File: config.mk
export PLATFORM = ihp-sg13g2
export DESIGN_NAME = alu_unit
export DESIGN_NICKNAME = d
export VERILOG_FILES = /design/src/rtl/alu_unit.sv
export SDC_FILE = /design/constraint.sdc
export NUM_CORES = 1
export LEC_CHECK = 0
export BUFFER_PORTS_ARGS = -buffer_cell sg13g2_buf_4
export CELL_PAD_IN_SITES_DETAIL_PLACEMENT = 1
export CELL_PAD_IN_SITES_GLOBAL_PLACEMENT = 1
export CORE_AREA = 20 20 195 284
export CTS_BUF_LIST = sg13g2_buf_4 sg13g2_buf_8 sg13g2_buf_16
export CTS_CLUSTER_SIZE = 7
export DETAILED_ROUTE_END_ITERATION = 8
export DIE_AREA = 0 0 215 304
export PLACE_DENSITY = 0.86
export SYNTH_ARGS = -nofsm -noshare
export SYNTH_HDL_FRONTEND = slang
export SYNTH_SLANG_ARGS = --single-unit
File: constraint.sdc
create_clock -name clk -period 2.15 [get_ports clk]
set_input_delay 0.215 -clock clk [delete_from_list [all_inputs] [get_ports clk]]
set_output_delay 0.215 -clock clk [all_outputs]
set_load 0.005 [all_outputs]
File: src/rtl/alu_unit.sv
// Registered RV32I execute unit: decodes Opcode/FuncCode into an ALU control word,
// computes the result and branch condition, and registers both for the EX/MEM stage.
module alu_unit #(
  parameter int XLEN = 32
) (
  input  logic            clk,
  input  logic            reset,
  input  logic [6:0]      Opcode,
  input  logic [3:0]      FuncCode,
  input  logic [XLEN-1:0] A,
  input  logic [XLEN-1:0] B,
  output logic [6:0]      ALUCtl,
  output logic [XLEN-1:0] ALUOut,
  output logic            Branch_Enable
);

  localparam logic [6:0] OPC_RTYPE  = 7'b0110011;
  localparam logic [6:0] OPC_ITYPE  = 7'b0010011;
  localparam logic [6:0] OPC_LUI    = 7'b0110111;
  localparam logic [6:0] OPC_AUIPC  = 7'b0010111;
  localparam logic [6:0] OPC_JAL    = 7'b1101111;
  localparam logic [6:0] OPC_JALR   = 7'b1100111;
  localparam logic [6:0] OPC_LOAD   = 7'b0000011;
  localparam logic [6:0] OPC_STORE  = 7'b0100011;
  localparam logic [6:0] OPC_BRANCH = 7'b1100011;

  localparam logic [3:0] OP_AND   = 4'b0000;
  localparam logic [3:0] OP_OR    = 4'b0001;
  localparam logic [3:0] OP_ADD   = 4'b0010;
  localparam logic [3:0] OP_SRL   = 4'b0011;
  localparam logic [3:0] OP_SRA   = 4'b0100;
  localparam logic [3:0] OP_SLL   = 4'b0101;
  localparam logic [3:0] OP_SUB   = 4'b0110;
  localparam logic [3:0] OP_SLT   = 4'b0111;
  localparam logic [3:0] OP_XOR   = 4'b1000;
  localparam logic [3:0] OP_PASSB = 4'b1001;
  localparam logic [3:0] OP_ZERO  = 4'b1110;
  localparam logic [3:0] OP_SLTU  = 4'b1111;

  localparam logic [2:0] BR_NONE = 3'b000;
  localparam logic [2:0] BR_BEQ  = 3'b001;
  localparam logic [2:0] BR_BNE  = 3'b010;
  localparam logic [2:0] BR_BLT  = 3'b011;
  localparam logic [2:0] BR_BGE  = 3'b100;
  localparam logic [2:0] BR_BLTU = 3'b101;
  localparam logic [2:0] BR_BGEU = 3'b110;

  // Shared R/I-type table; 'alt' is instr[30] already qualified by the caller.
  function automatic logic [3:0] arith_op(input logic [2:0] f3, input logic alt);
    logic [3:0] op;
    case (f3)
      3'b000:  op = alt ? OP_SUB : OP_ADD;
      3'b001:  op = OP_SLL;
      3'b010:  op = OP_SLT;
      3'b011:  op = OP_SLTU;
      3'b100:  op = OP_XOR;
      3'b101:  op = alt ? OP_SRA : OP_SRL;
      3'b110:  op = OP_OR;
      default: op = OP_AND;
    endcase
    return op;
  endfunction

  logic [2:0] f3;
  logic       f7b;
  logic [3:0] alu_op;
  logic [2:0] br_cond;

  assign f3  = FuncCode[2:0];
  assign f7b = FuncCode[3];

  always_comb begin
    alu_op  = OP_ZERO;
    br_cond = BR_NONE;
    case (Opcode)
      OPC_RTYPE: alu_op = arith_op(f3, f7b);
      // Immediates reuse instr[30] as data except for the shift-right pair.
      OPC_ITYPE: alu_op = arith_op(f3, f7b && (f3 == 3'b101));
      OPC_LUI:   alu_op = OP_PASSB;
      OPC_AUIPC, OPC_JAL, OPC_JALR, OPC_LOAD, OPC_STORE: alu_op = OP_ADD;
      OPC_BRANCH: begin
        alu_op = OP_SUB;
        case (f3)
          3'b000:  br_cond = BR_BEQ;
          3'b001:  br_cond = BR_BNE;
          3'b100:  br_cond = BR_BLT;
          3'b101:  br_cond = BR_BGE;
          3'b110:  br_cond = BR_BLTU;
          3'b111:  br_cond = BR_BGEU;
          default: br_cond = BR_NONE;
        endcase
      end
      default: begin
        alu_op  = OP_ZERO;
        br_cond = BR_NONE;
      end
    endcase
  end

  assign ALUCtl = {br_cond, alu_op};

  logic [4:0]      shamt;
  logic            lt_signed;
  logic            lt_unsigned;
  logic            equal;
  logic [XLEN-1:0] result;
  logic            taken;

  assign shamt       = B[4:0];
  assign lt_signed   = $signed(A) < $signed(B);
  assign lt_unsigned = A < B;
  assign equal       = (A == B);

  always_comb begin
    result = '0;
    case (alu_op)
      OP_AND:   result = A & B;
      OP_OR:    result = A | B;
      OP_XOR:   result = A ^ B;
      OP_ADD:   result = A + B;
      OP_SUB:   result = A - B;
      OP_SLL:   result = A << shamt;
      OP_SRL:   result = A >> shamt;
      OP_SRA:   result = $unsigned($signed(A) >>> shamt);
      OP_SLT:   result = {{(XLEN-1){1'b0}}, lt_signed};
      OP_SLTU:  result = {{(XLEN-1){1'b0}}, lt_unsigned};
      OP_PASSB: result = B;
      default:  result = '0;
    endcase
  end

  always_comb begin
    taken = 1'b0;
    case (br_cond)
      BR_BEQ:  taken = equal;
      BR_BNE:  taken = !equal;
      BR_BLT:  taken = lt_signed;
      BR_BGE:  taken = !lt_signed;
      BR_BLTU: taken = lt_unsigned;
      BR_BGEU: taken = !lt_unsigned;
      default: taken = 1'b0;
    endcase
  end

  // No handshake: every cycle's operands are accepted and their result is
  // visible exactly one edge later; reset overrides that cycle's operands.
  always_ff @(posedge clk) begin
    if (reset) begin
      ALUOut        <= '0;
      Branch_Enable <= 1'b0;
    end else begin
      ALUOut        <= result;
      Branch_Enable <= taken;
    end
  end

endmodule

== Yosys cells after proc, flatten, opt, wreduce, memory -nomap -nowiden ==
Cells that the tools add are included.
Word-level totals
  register bits: 33
Operators by class
  mux-type cells: 11
  eq/ne operators: 33
  shift-type cells: 3
  reductions and logical operators: 7
  order comparisons: 2
  add/subtract/negate cells: 2
  bitwise gates (word level): 3
Operators with widths (count)
  $pmux W32 S11: 1
  $lt A32 B32 Y1: 2
  $pmux W4 S7: 2
  $add A32 B32 Y32: 1
  $and A32 B32 Y32: 1
  $eq A32 B32 Y1: 1
  $or A32 B32 Y32: 1
  $shl A32 B5 Y32: 1
  $shr A32 B5 Y32: 1
  $sshr A32 B5 Y32: 1
  $sub A32 B32 Y32: 1
  $xor A32 B32 Y32: 1
  $eq A3 B3 Y1 const B: 7
  $eq A7 B6 Y1 const B: 3
  $eq A7 B7 Y1 const B: 3
  $pmux W4 S5: 1
  $pmux W3 S6: 1
  $eq A4 B3 Y1 const B: 4
  $mux W3: 5
  $eq A7 B5 Y1 const B: 2
  $eq A3 B2 Y1 const B: 4
  $eq A4 B4 Y1 const B: 3
  $eq A4 B2 Y1 const B: 2
  $eq A7 B2 Y1 const B: 1
  other kinds (8): 11

== Depth between registers and ports, before layout ==
Gate-level depths: netlist of run 1.
  depth in word-level cells: 7
  depth in mapped cells: 18
  depth with buffers taken out: 13

== Worst setup path after synthesis of run 1 ==
No wires, ideal clock.
  path type: input -> register
  start point: input B[0]
  end point: register ALUOut[26]
  setup slack: -44 ps
  stages: 17
  arrival time: 2066 ps
  data required time: 2022 ps
  library setup time: 128 ps
  cells stage by stage: buf_4 > a21o_1 > a221oi_1 > or2_1 > o21ai_1 > or4_1 > buf_4 > a221oi_1 > buf_4 > a221oi_1 > nand3b_1 > buf_4 > o21ai_1 > nand2_2 > mux2_1 > xor2_1 > o21ai_1
On the way
  longest elaborated chain between the ends: 2
  elaborated cells between the ends (all ways): 6
  classes of those cells: add/sub (2); shift (3); mux (1)
RTL lines
  start: declaration: line 11  | input logic [XLEN-1:0] B,
  $sub A32 B32 Y32, or another cell as far along: line 121  | OP_SUB: result = A - B;
  $pmux W32 S11 (*): line 116  | case (alu_op)
  end signal: assignment: line 152  | ALUOut <= result;
  end: declaration: line 13  | output logic [XLEN-1:0] ALUOut,
Mark *: on every way between the ends. The rest lies on a longest branch, timed or not.
A chain may end at the register's enable or synchronous reset.

== Worst setup path in the final report of run 1 ==
  start point: input B[1]
  end point: register ALUOut[18]
The elaborated chain is that of the path after synthesis.

==> results of run 1 <==
-- where the power goes --
group	switching, mW	internal (mW)
combinational	1.11	0.734
clock	0.243	0.317
sequential	0.000981	0.836
total	1.36	1.89
-- layout make-up --
type,count,area [µm²]
clock inverters,7,38.1
flip-flops and latches,33,1620
tie cells,33,240
clock buffers,9,212
fillers,3685,22800
multi-input cells,1383,14400
repair buffers,625,5930
inverters,64,357
-- worst max-delay path by stage --
stage / slack [ns] / cells past startpoint / start / endpoint
after global routing: -0.24 / 18 / B[8] / ALUOut[29]
after floorplan: -0.01 / 17 / A[0] / ALUOut[26]
after detailed placement: -0.44 / 16 / A[13] / ALUOut[31]
after global placement: -0.41 / 16 / B[12] / ALUOut[31]
after CTS: -0.02 / 17 / A[0] / ALUOut[29]
final: -0.18 / 15 / B[1] / ALUOut[18]
-- stage by stage --
stage               TNS [ns]  instances
global route           -3.04       2154
CTS                  -0.0445       2134
global placement       -7.23       2104
floorplan            -0.0136       1727
detailed placement     -9.99       2104
finish                 -2.11       2154
-- per-layer routing --
| layer | share of wire (%) | up-vias | global-route usage (%) |
|---|---|---|---|
| Metal1 | - | 6785 | - |
| Metal2 | 40 | 7731 | 39.2 |
| Metal3 | 35 | 2174 | 20.1 |
| Metal4 | 24 | 149 | 6.50 |
| Metal5 | 0.90 | - | 0.0433 |
-- critical path, stage by stage --
cell,delay [ns]
buf_4,0.07
buf_1,0.08
buf_1,0.18
buf_1,0.20
buf_2,0.19
nor3_1,0.10
a21o_1,0.17
nor2_1,0.09
a21oi_1,0.08
a21oi_1,0.16
a21oi_1,0.19
a221oi_1,0.30
a21oi_1,0.13
o21ai_1,0.16
o21ai_1,0.07
-- flip-flops by register name, summed over array words and instances, names as in the netlist --
| signal | count |
|---|---|
| ALUOut | 32 |
| Branch_Enable | 1 |
-- layout by cell type, fill, tap and decap left out, types with 16 or more instances in the layout --
cell        n
a21o_1     30
a21oi_1   159
a21oi_2    17
a221oi_1   50
a22oi_1    48
and2_1     43
buf_1     419
buf_2      64
buf_4     127
buf_8      19
dfrbpq_1   33
inv_1      68
mux2_1    116
nand2_1   165
nand2b_1   44
nand3_1    61
nand4_1    16
nor2_1    208
nor2b_1    31
nor3_1     48
o21ai_1   189
or2_1      18
tiehi      33
xnor2_1    34
xor2_1     24
-- cells by family (layout without fill, tap and decap cells) --
logic type,Yosys count,in the layout,synth area share (%)
AO/OA/AOI/OAI,494,494,27.6
XOR/XNOR,58,58,4.68
multiplexers,123,123,13.1
other,1,33,0.0404
buffers and inverters,278,705,12.4
AND/OR/NAND/NOR,708,708,33.2
flip-flops,33,33,8.99
-- synthesized netlist by cell type (all sizes together) --
cell / instances
o21ai: 189
a21o: 31
mux2: 117
nand3: 61
and3: 7
a22oi: 48
or2: 18
buf: 214
nand2: 170
nand3b: 9
and2: 44
or4: 6
nor3: 57
tiehi: 1
mux4: 6
and4: 4
a221oi: 50
nand4: 16
nor4: 18
a21oi: 176
or3: 2
xor2: 24
nor2: 213
dfrbpq: 33
nor2b: 33
xnor2: 34
nand2b: 50
inv: 64
-- what timing repair did --
action	in CTS	in global routing
endpoints found under the setup margin	32	31
setup buffers	15	20
pin swaps	17	57
resized for setup	25	75
==> impl_metrics.toml, run 1 <==
[outcome]
status = "complete, but fails checks"
violations = "negative setup slack"

[setup_path]
cp.arrival_ns = 2.40
critical_path_peak_fanout = 8
required_ns = 2.22
critPathLaunchType = "input port"
critical_path_class = "in2reg"
cp-end-kind = "flop"

[sta]
min_period_ns = 2.33
period_share_pct = 108
setup-violations-final = 25
hold_slack_ns = 0.322
drv_slew = 0
rsz0062_at_grt = "yes"
fmax_mhz = 429
slew_headroom_pct = 84.4
tightest_slew_ns = 0.390
hold_viol = 0
setup_slack_ns = -0.180
fanout_violations = 0

[hold_path]
holdPathStages = 4
min_to = "Branch_Enable"
hp-class = "in2reg"
min-delay-start = "reset"

[global_routing]
grt_use_total_pct = 15.8
grt_pass1_wl_um = 116000
gr-total-overflow = 0
grt_max_degree = 9
grt_pass1_vias = 15020
grt_antenna_before_repair = 0

[routing]
dr_wl_metal3_um = 30200
first_pass_iters = 5
wire_per_inst_um = 40.0
drt-metal2-wl_um = 34900
viasPerCell = 7.82
ant_nets = 0
drc = 0
drt_iter0_drc = 2290
vias = 16839
wl_um = 86200
wl_metal4_um = 20400

[clocking]
ctsHoldBuffers = 0
root_buffer = "buf_8"
ctsLongestPathBuffers = 2
cts_tree = "built"
htreeDepth = 3
clk_pin_slew_ns = 0.03
cts_made_buffers = 9
cts_num_sinks = 33

[logic_synthesis]
synth_top_area_cell = "mux2_1"
yosys_register_bits = 33
synth_cells = 1695
yosysUniqueCellTypes = 39
synthesis.area_mm2 = 0.0180
synth_area_leaders = "mux2_1 12%, o21ai_1 9.5%, dfrbpq_1 9.0%"
yosysSeqAreaShare_pct = 8.99
yosys.area.top_type_share_pct = 11.8
ys.warnings.count = 1
synth.avg_cell_area_um2 = 10.6

[die]
initial_core_util_pct = 39.4
core-area_mm2 = 0.0456
ioPinCount = 117
die_area_mm2 = 0.0654
row_count = 69
fp.dieW_um = 215
taps = 0
die_h_um = 304

[layout]
drive_above_1_share_pct = 12.8
area_growth_pct = 26.7
final_cell_area_mm2 = 0.0228
utilization_pct = 50.0
final_nets = 2226
n_antenna_cell = 0

[job]
cap_viol_max_count = 0

[power]
power_leakage_nw = 1270
power.total_mw = 3.24
power.density_mw_per_mm2 = 142
peakVddDrop_mv = 3.55

[placement]
hpwlAfterDp_um = 61600
place.port_buffers = 116
placed_cell_area_mm2 = 0.0217
gp_congestion = 0.654
post-place-ws_ns = -0.442
No activity file was read; power rests on OpenSTA's default activity.
==> run 2, diff against run 1 <==
--- a/config.mk
+++ b/config.mk
@@ -5,7 +5,6 @@
 export SDC_FILE = /design/constraint.sdc
 export NUM_CORES = 1
 export LEC_CHECK = 0
-export BUFFER_PORTS_ARGS = -buffer_cell sg13g2_buf_4
 export CELL_PAD_IN_SITES_DETAIL_PLACEMENT = 1
 export CELL_PAD_IN_SITES_GLOBAL_PLACEMENT = 1
 export CORE_AREA = 20 20 195 284
@@ -13,7 +12,8 @@
 export CTS_CLUSTER_SIZE = 7
 export DETAILED_ROUTE_END_ITERATION = 8
 export DIE_AREA = 0 0 215 304
-export PLACE_DENSITY = 0.86
+export DONT_BUFFER_PORTS = 1
+export PLACE_DENSITY = 0.82
 export SYNTH_ARGS = -nofsm -noshare
 export SYNTH_HDL_FRONTEND = slang
 export SYNTH_SLANG_ARGS = --single-unit
==> constraint.sdc (replaced) <==
create_clock -name clk -period 2.1 [get_ports clk]
set_input_delay 0.21 -clock clk [delete_from_list [all_inputs] [get_ports clk]]
set_output_delay 0.21 -clock clk [all_outputs]
set_load 0.005 [all_outputs]
==> run 2 against run 1 <==
  * The flow still finishes with violations (negative setup slack)
  * First-iteration DRC count shrank 37%
  * Power shrank 16%
  * Clock power shrank 0.7%
  * Global-route usage shrank 3.3 points
  * Utilization shrank 8.4 points
  * Flip-flop and latch count is the same
  * Critical path depth grew 1
  * Combinational power shrank 29%
  * Wire length shrank 26%
  * Cell count shrank 16%
  * Non-clock buffer count shrank 344
  * Setup slack gained 0.098 ns
==> impl_metrics.toml, run 2 (synthesis results as in run 1) <==
[outcome]
status = "complete, but fails checks"
violations = "negative setup slack"

[layout]
utilization_pct = 41.6
n_fill_cell = 3718
largest_reg_flops = 32
final_common_cell = "buf_1"
area_growth_pct = 5.37
final_nets = 1882
largest_registers = "ALUOut: 32 flops, Branch_Enable: 1 flops"
drive_above_1_share_pct = 5.14
n_antenna_cell = 0
final_cell_mix = "226 x buf_1, 211 x nor2_1, 189 x o21ai_1"
top_register = "ALUOut"

[placement]
post-place-ws_ns = -0.274
place.port_buffers = 0
hpwlAfterDp_um = 52300
gp_congestion = 0.588

[sta]
slew_headroom_pct = 83.1
hold_viol = 0
min_period_ns = 2.18
hold_slack_ns = 0.140
fmax_mhz = 458
tightest_slew_ns = 0.424
fanout_violations = 0
setup_slack_ns = -0.0823
period_share_pct = 104
rsz0062_at_grt = "yes"
drv_slew = 0
setup-violations-final = 14

[die]
fp.dieW_um = 215
die_area_mm2 = 0.0654
ioPinCount = 117
core-area_mm2 = 0.0456
row_count = 69
taps = 0
die_h_um = 304
initial_core_util_pct = 39.4

[routing]
drc = 0
drt_iter0_drc = 1439
wl_um = 64100
vias = 13560
ant_nets = 0
wire_per_inst_um = 35.4
viasPerCell = 7.49
first_pass_iters = 5

[global_routing]
use_metal4_pct = 1.72
grt_use_total_pct = 12.5
grt_pass1_vias = 12326
grt_max_degree = 59
grt_antenna_before_repair = 0
gr-total-overflow = 0
use_metal2_pct = 32.6
grt_busiest_layer = "Metal2"
metal3_usage_pct = 17.5
grt_pass1_wl_um = 92500

[job]
cap_viol_max_count = 0

[setup_path]
critical_path_peak_fanout = 12
cp.arrival_ns = 2.25
cp-startpoint = "A[8]"
critPathCapture = "ALUOut[22]"
critPathLaunchType = "input port"
required_ns = 2.16
cp-end-kind = "flop"
critical_path_class = "in2reg"

[clocking]
root_buffer = "buf_8"
cts_tree = "built"
ctsLongestPathBuffers = 2
ctsHoldBuffers = 0
htreeDepth = 3
cts_made_buffers = 9
cts_num_sinks = 33
clk_pin_slew_ns = 0.03

[power]
power.density_mw_per_mm2 = 144
power_leakage_nw = 1520
power.total_mw = 2.73
peakVddDrop_mv = 4.02

[hold_path]
hp-class = "in2reg"
-- run 2: final cells by class --
class                           count  area (µm²)  area share (%)
Tie cell                           33         240            1.26
Sequential cell                    33        1620            8.53
Clock inverter                      7        38.1           0.201
Inverter                           64         350            1.85
Multi-Input combinational cell   1383       14200            75.1
Clock buffer                        9         212            1.12
Timing Repair Buffer              281        2250            11.9
-- run 2: how the worst min path moves through the flow --
stage	from	slack, ns	cells past startpoint	end
final	FuncCode[2]	0.14	2	Branch_Enable
after global routing	FuncCode[2]	0.11	2	Branch_Enable
after CTS	FuncCode[2]	0.12	2	Branch_Enable
after detailed placement	FuncCode[2]	0.35	2	Branch_Enable
after global placement	FuncCode[2]	0.34	2	Branch_Enable
after floorplan	ALUOut[0]	0.37	0	ALUOut[0]
-- run 2: power by group --
group / internal [mW] / total (mW) / switching [mW]
Combinational: 0.569 / 1.31 / 0.744
Sequential: 0.857 / 0.858 / 0.00150
Clock: 0.324 / 0.557 / 0.232
Total: 1.75 / 2.73 / 0.977
-- run 2: worst max-delay path: stages --
cell and delay (ns):
xor2_1 0.14, nor3_1 0.07, a221oi_1 0.27, o21ai_1 0.20, buf_2 0.12, o21ai_1 0.08, and3_2 0.19, buf_2 0.10
nand2_1 0.07, a22oi_1 0.13, nor3_2 0.08, buf_8 0.09, nor2_2 0.08, o21ai_1 0.10, and4_1 0.10, or4_1 0.21
-- run 2: stage by stage --
| stage | area [µm²] | TNS [ns] | cells |
|---|---|---|---|
| after global placement | 18400 | -1.27 | 1769 |
| after floorplan | 18200 | -0.0851 | 1727 |
| after CTS | 18700 | -0.119 | 1790 |
| after detailed placement | 18400 | -3.22 | 1769 |
| after global routing | 18900 | -2.18 | 1810 |
| final | 18900 | -0.500 | 1810 |
-- run 2: repair_timing --
item,4_1_cts,5_1_grt
gates resized for setup,4,22
pin swaps,5,32
setup endpoints to repair,8,24
setup buffers,5,21
-- run 2: metal layers --
layer | vias to the layer above | wire length [µm]
Metal4 | 26 | 8380
Metal5 | - | 150
Metal1 | 6074 | -
Metal3 | 967 | 25500
Metal2 | 6493 | 30100
==> run 3, diff against run 2 <==
--- a/config.mk
+++ b/config.mk
@@ -13,6 +13,7 @@
 export DETAILED_ROUTE_END_ITERATION = 8
 export DIE_AREA = 0 0 215 304
 export DONT_BUFFER_PORTS = 1
+export GPL_TIMING_DRIVEN = 0
 export PLACE_DENSITY = 0.82
 export SYNTH_ARGS = -nofsm -noshare
 export SYNTH_HDL_FRONTEND = slang
==> run 3 against run 2 <==
  * The run still ends with negative setup slack unresolved
  * Worst hold slack improved by 0.081 ns
  * Sequential power hardly changed
  * Cell area rose by 19%
  * Power rose by 19%
  * Die area did not move
  * Utilization grew 7.7 points
  * Fmax decreased by 7.6%
  * Critical path type unchanged
==> impl_metrics.toml, run 3 (synthesis results as in run 1) <==
[outcome]
status = "complete, but fails checks"
violations = "negative setup slack"

[clocking]
cts_made_buffers = 9
ctsHoldBuffers = 0
htreeDepth = 3
cts_num_sinks = 33
ctsLongestPathBuffers = 2
clk_pin_slew_ns = 0.04
root_buffer = "buf_8"
cts_tree = "built"

[sta]
setup-violations-final = 29
rsz0062_at_grt = "yes"
setup_slack_ns = -0.261
tightest_slew_ns = 0.361
hold_viol = 0
fanout_violations = 0
min_period_ns = 2.36
drv_slew = 0
fmax_mhz = 424
period_share_pct = 112
slew_headroom_pct = 85.6

[die]
row_count = 69
core-area_mm2 = 0.0456
die_area_mm2 = 0.0654
initial_core_util_pct = 39.4
ioPinCount = 117
die_h_um = 304
fp.dieW_um = 215
taps = 0

[routing]
drc = 0
drt_iter0_drc = 1811
ant_nets = 0
wire_per_inst_um = 40.7
drt-metal2-wl_um = 34900
vias = 15361
wl_metal4_um = 16700
viasPerCell = 7.55
wl_um = 82800
first_pass_iters = 5
dr_wl_metal3_um = 30400
highest_layer = "Metal5"

[layout]
largest_reg_flops = 32
final_cell_area_mm2 = 0.0225
area_growth_pct = 24.9
final_common_cell = "buf_1"
n_antenna_cell = 0
drive_above_1_share_pct = 16.3
utilization_pct = 49.3
final_cell_mix = "320 x buf_1, 190 x nor2_1, 189 x o21ai_1"
final_cells = 2034
largest_registers = "ALUOut: 32 flops, Branch_Enable: 1 flops"
final_nets = 2106
top_register = "ALUOut"

[placement]
place.port_buffers = 0
gp_congestion = 0.687
dp.cells = 1848
post-place-ws_ns = -1.16
hpwlAfterDp_um = 62200
placed_cell_area_mm2 = 0.0191

[hold_path]
hp-class = "in2reg"

[power]
peakVddDrop_mv = 3.75
power.total_mw = 3.24
power_leakage_nw = 1320
seqPwrFrac_pct = 26.4
p_int_mw = 1.93
comb_power_share_pct = 56.1
power.density_mw_per_mm2 = 144
p_sw_share_pct = 40.5
switchingPower_mw = 1.31
power_frac_clock_pct = 17.5

[setup_path]
critical_path_class = "in2reg"
critical_path_peak_fanout = 5
critPathLaunchType = "input port"
critPathCapture = "ALUOut[27]"
cp.arrival_ns = 2.42
cp-startpoint = "A[0]"
cp-end-kind = "flop"
required_ns = 2.16

[global_routing]
grt_antenna_before_repair = 0
grt_use_total_pct = 16.2
grt_max_degree = 9
gr-total-overflow = 0
grt_pass1_wl_um = 116000
grt_pass1_vias = 14325

[job]
cap_viol_max_count = 0
-- run 3: how the worst min path moves through the flow --
stage | from | to | slack [ns] | cells after the start
CTS | reset | Branch_Enable | 0.22 | 3
global route | reset | Branch_Enable | 0.18 | 3
finish | reset | Branch_Enable | 0.22 | 3
detailed placement | ALUOut[21] | ALUOut[21] | 0.37 | 0
floorplan | ALUOut[0] | ALUOut[0] | 0.37 | 0
global placement | ALUOut[11] | ALUOut[11] | 0.37 | 0
-- run 3: timing repair --
action | CTS | global route
endpoints found under the setup margin | 34 | 33
pin swaps | 88 | 107
setup buffers | 158 | 57
resized for setup | 224 | 132
-- run 3: cell type report --
cell class | count | area (µm²)
fill | 3610 | 23100
multi-input combinational | 1383 | 14700
timing repair buffer | 306 | 3050
buffer | 199 | 2210
sequential | 33 | 1620
inverter | 64 | 363
tie | 33 | 240
clock buffer | 9 | 212
clock inverter | 7 | 38.1
-- run 3: per-layer routing --
layer / track usage [%] / vias to the layer above
Metal1: - / 6541
Metal3: 21.3 / 1444
Metal5: 0.363 / -
Metal4: 7.62 / 87
Metal2: 38.0 / 7289
-- run 3: per-stage QoR --
stage | TNS [ns] | hold slack (ns)
4_1_cts | -0.990 | 0.219
5_1_grt | -3.87 | 0.179
2_1_floorplan | -0.0851 | 0.365
3_5_place_dp | -31.21 | 0.374
3_3_place_gp | -16.40 | 0.374
6_report | -3.37 | 0.222
-- run 3: worst max-delay path: stages --
cell      delay (ns)
buf_16          0.06
a21o_1          0.12
a221oi_1        0.15
buf_2           0.12
or2_1           0.12
buf_1           0.10
o21ai_1         0.07
or4_1           0.19
buf_8           0.10
a221oi_1        0.18
buf_4           0.15
a221oi_1        0.04
nand3b_1        0.12
buf_4           0.11
o21ai_1         0.10
nand2_2         0.08
buf_2           0.09
mux2_1          0.12
nand2b_1        0.10
a21oi_2         0.09
-- run 3: power groups by stage --
| stage | combinational [mW] | clock [mW] | sequential [mW] |
|---|---|---|---|
| final | 1.82 | 0.567 | 0.858 |
| after global routing | 1.91 | 0.619 | 0.857 |
| after CTS | 1.63 | 0.584 | 0.858 |
| after detailed placement | 1.44 | 0 | 0.866 |
| after global placement | 1.35 | 0 | 0.866 |
| after floorplan | 1.04 | 0 | 0.865 |
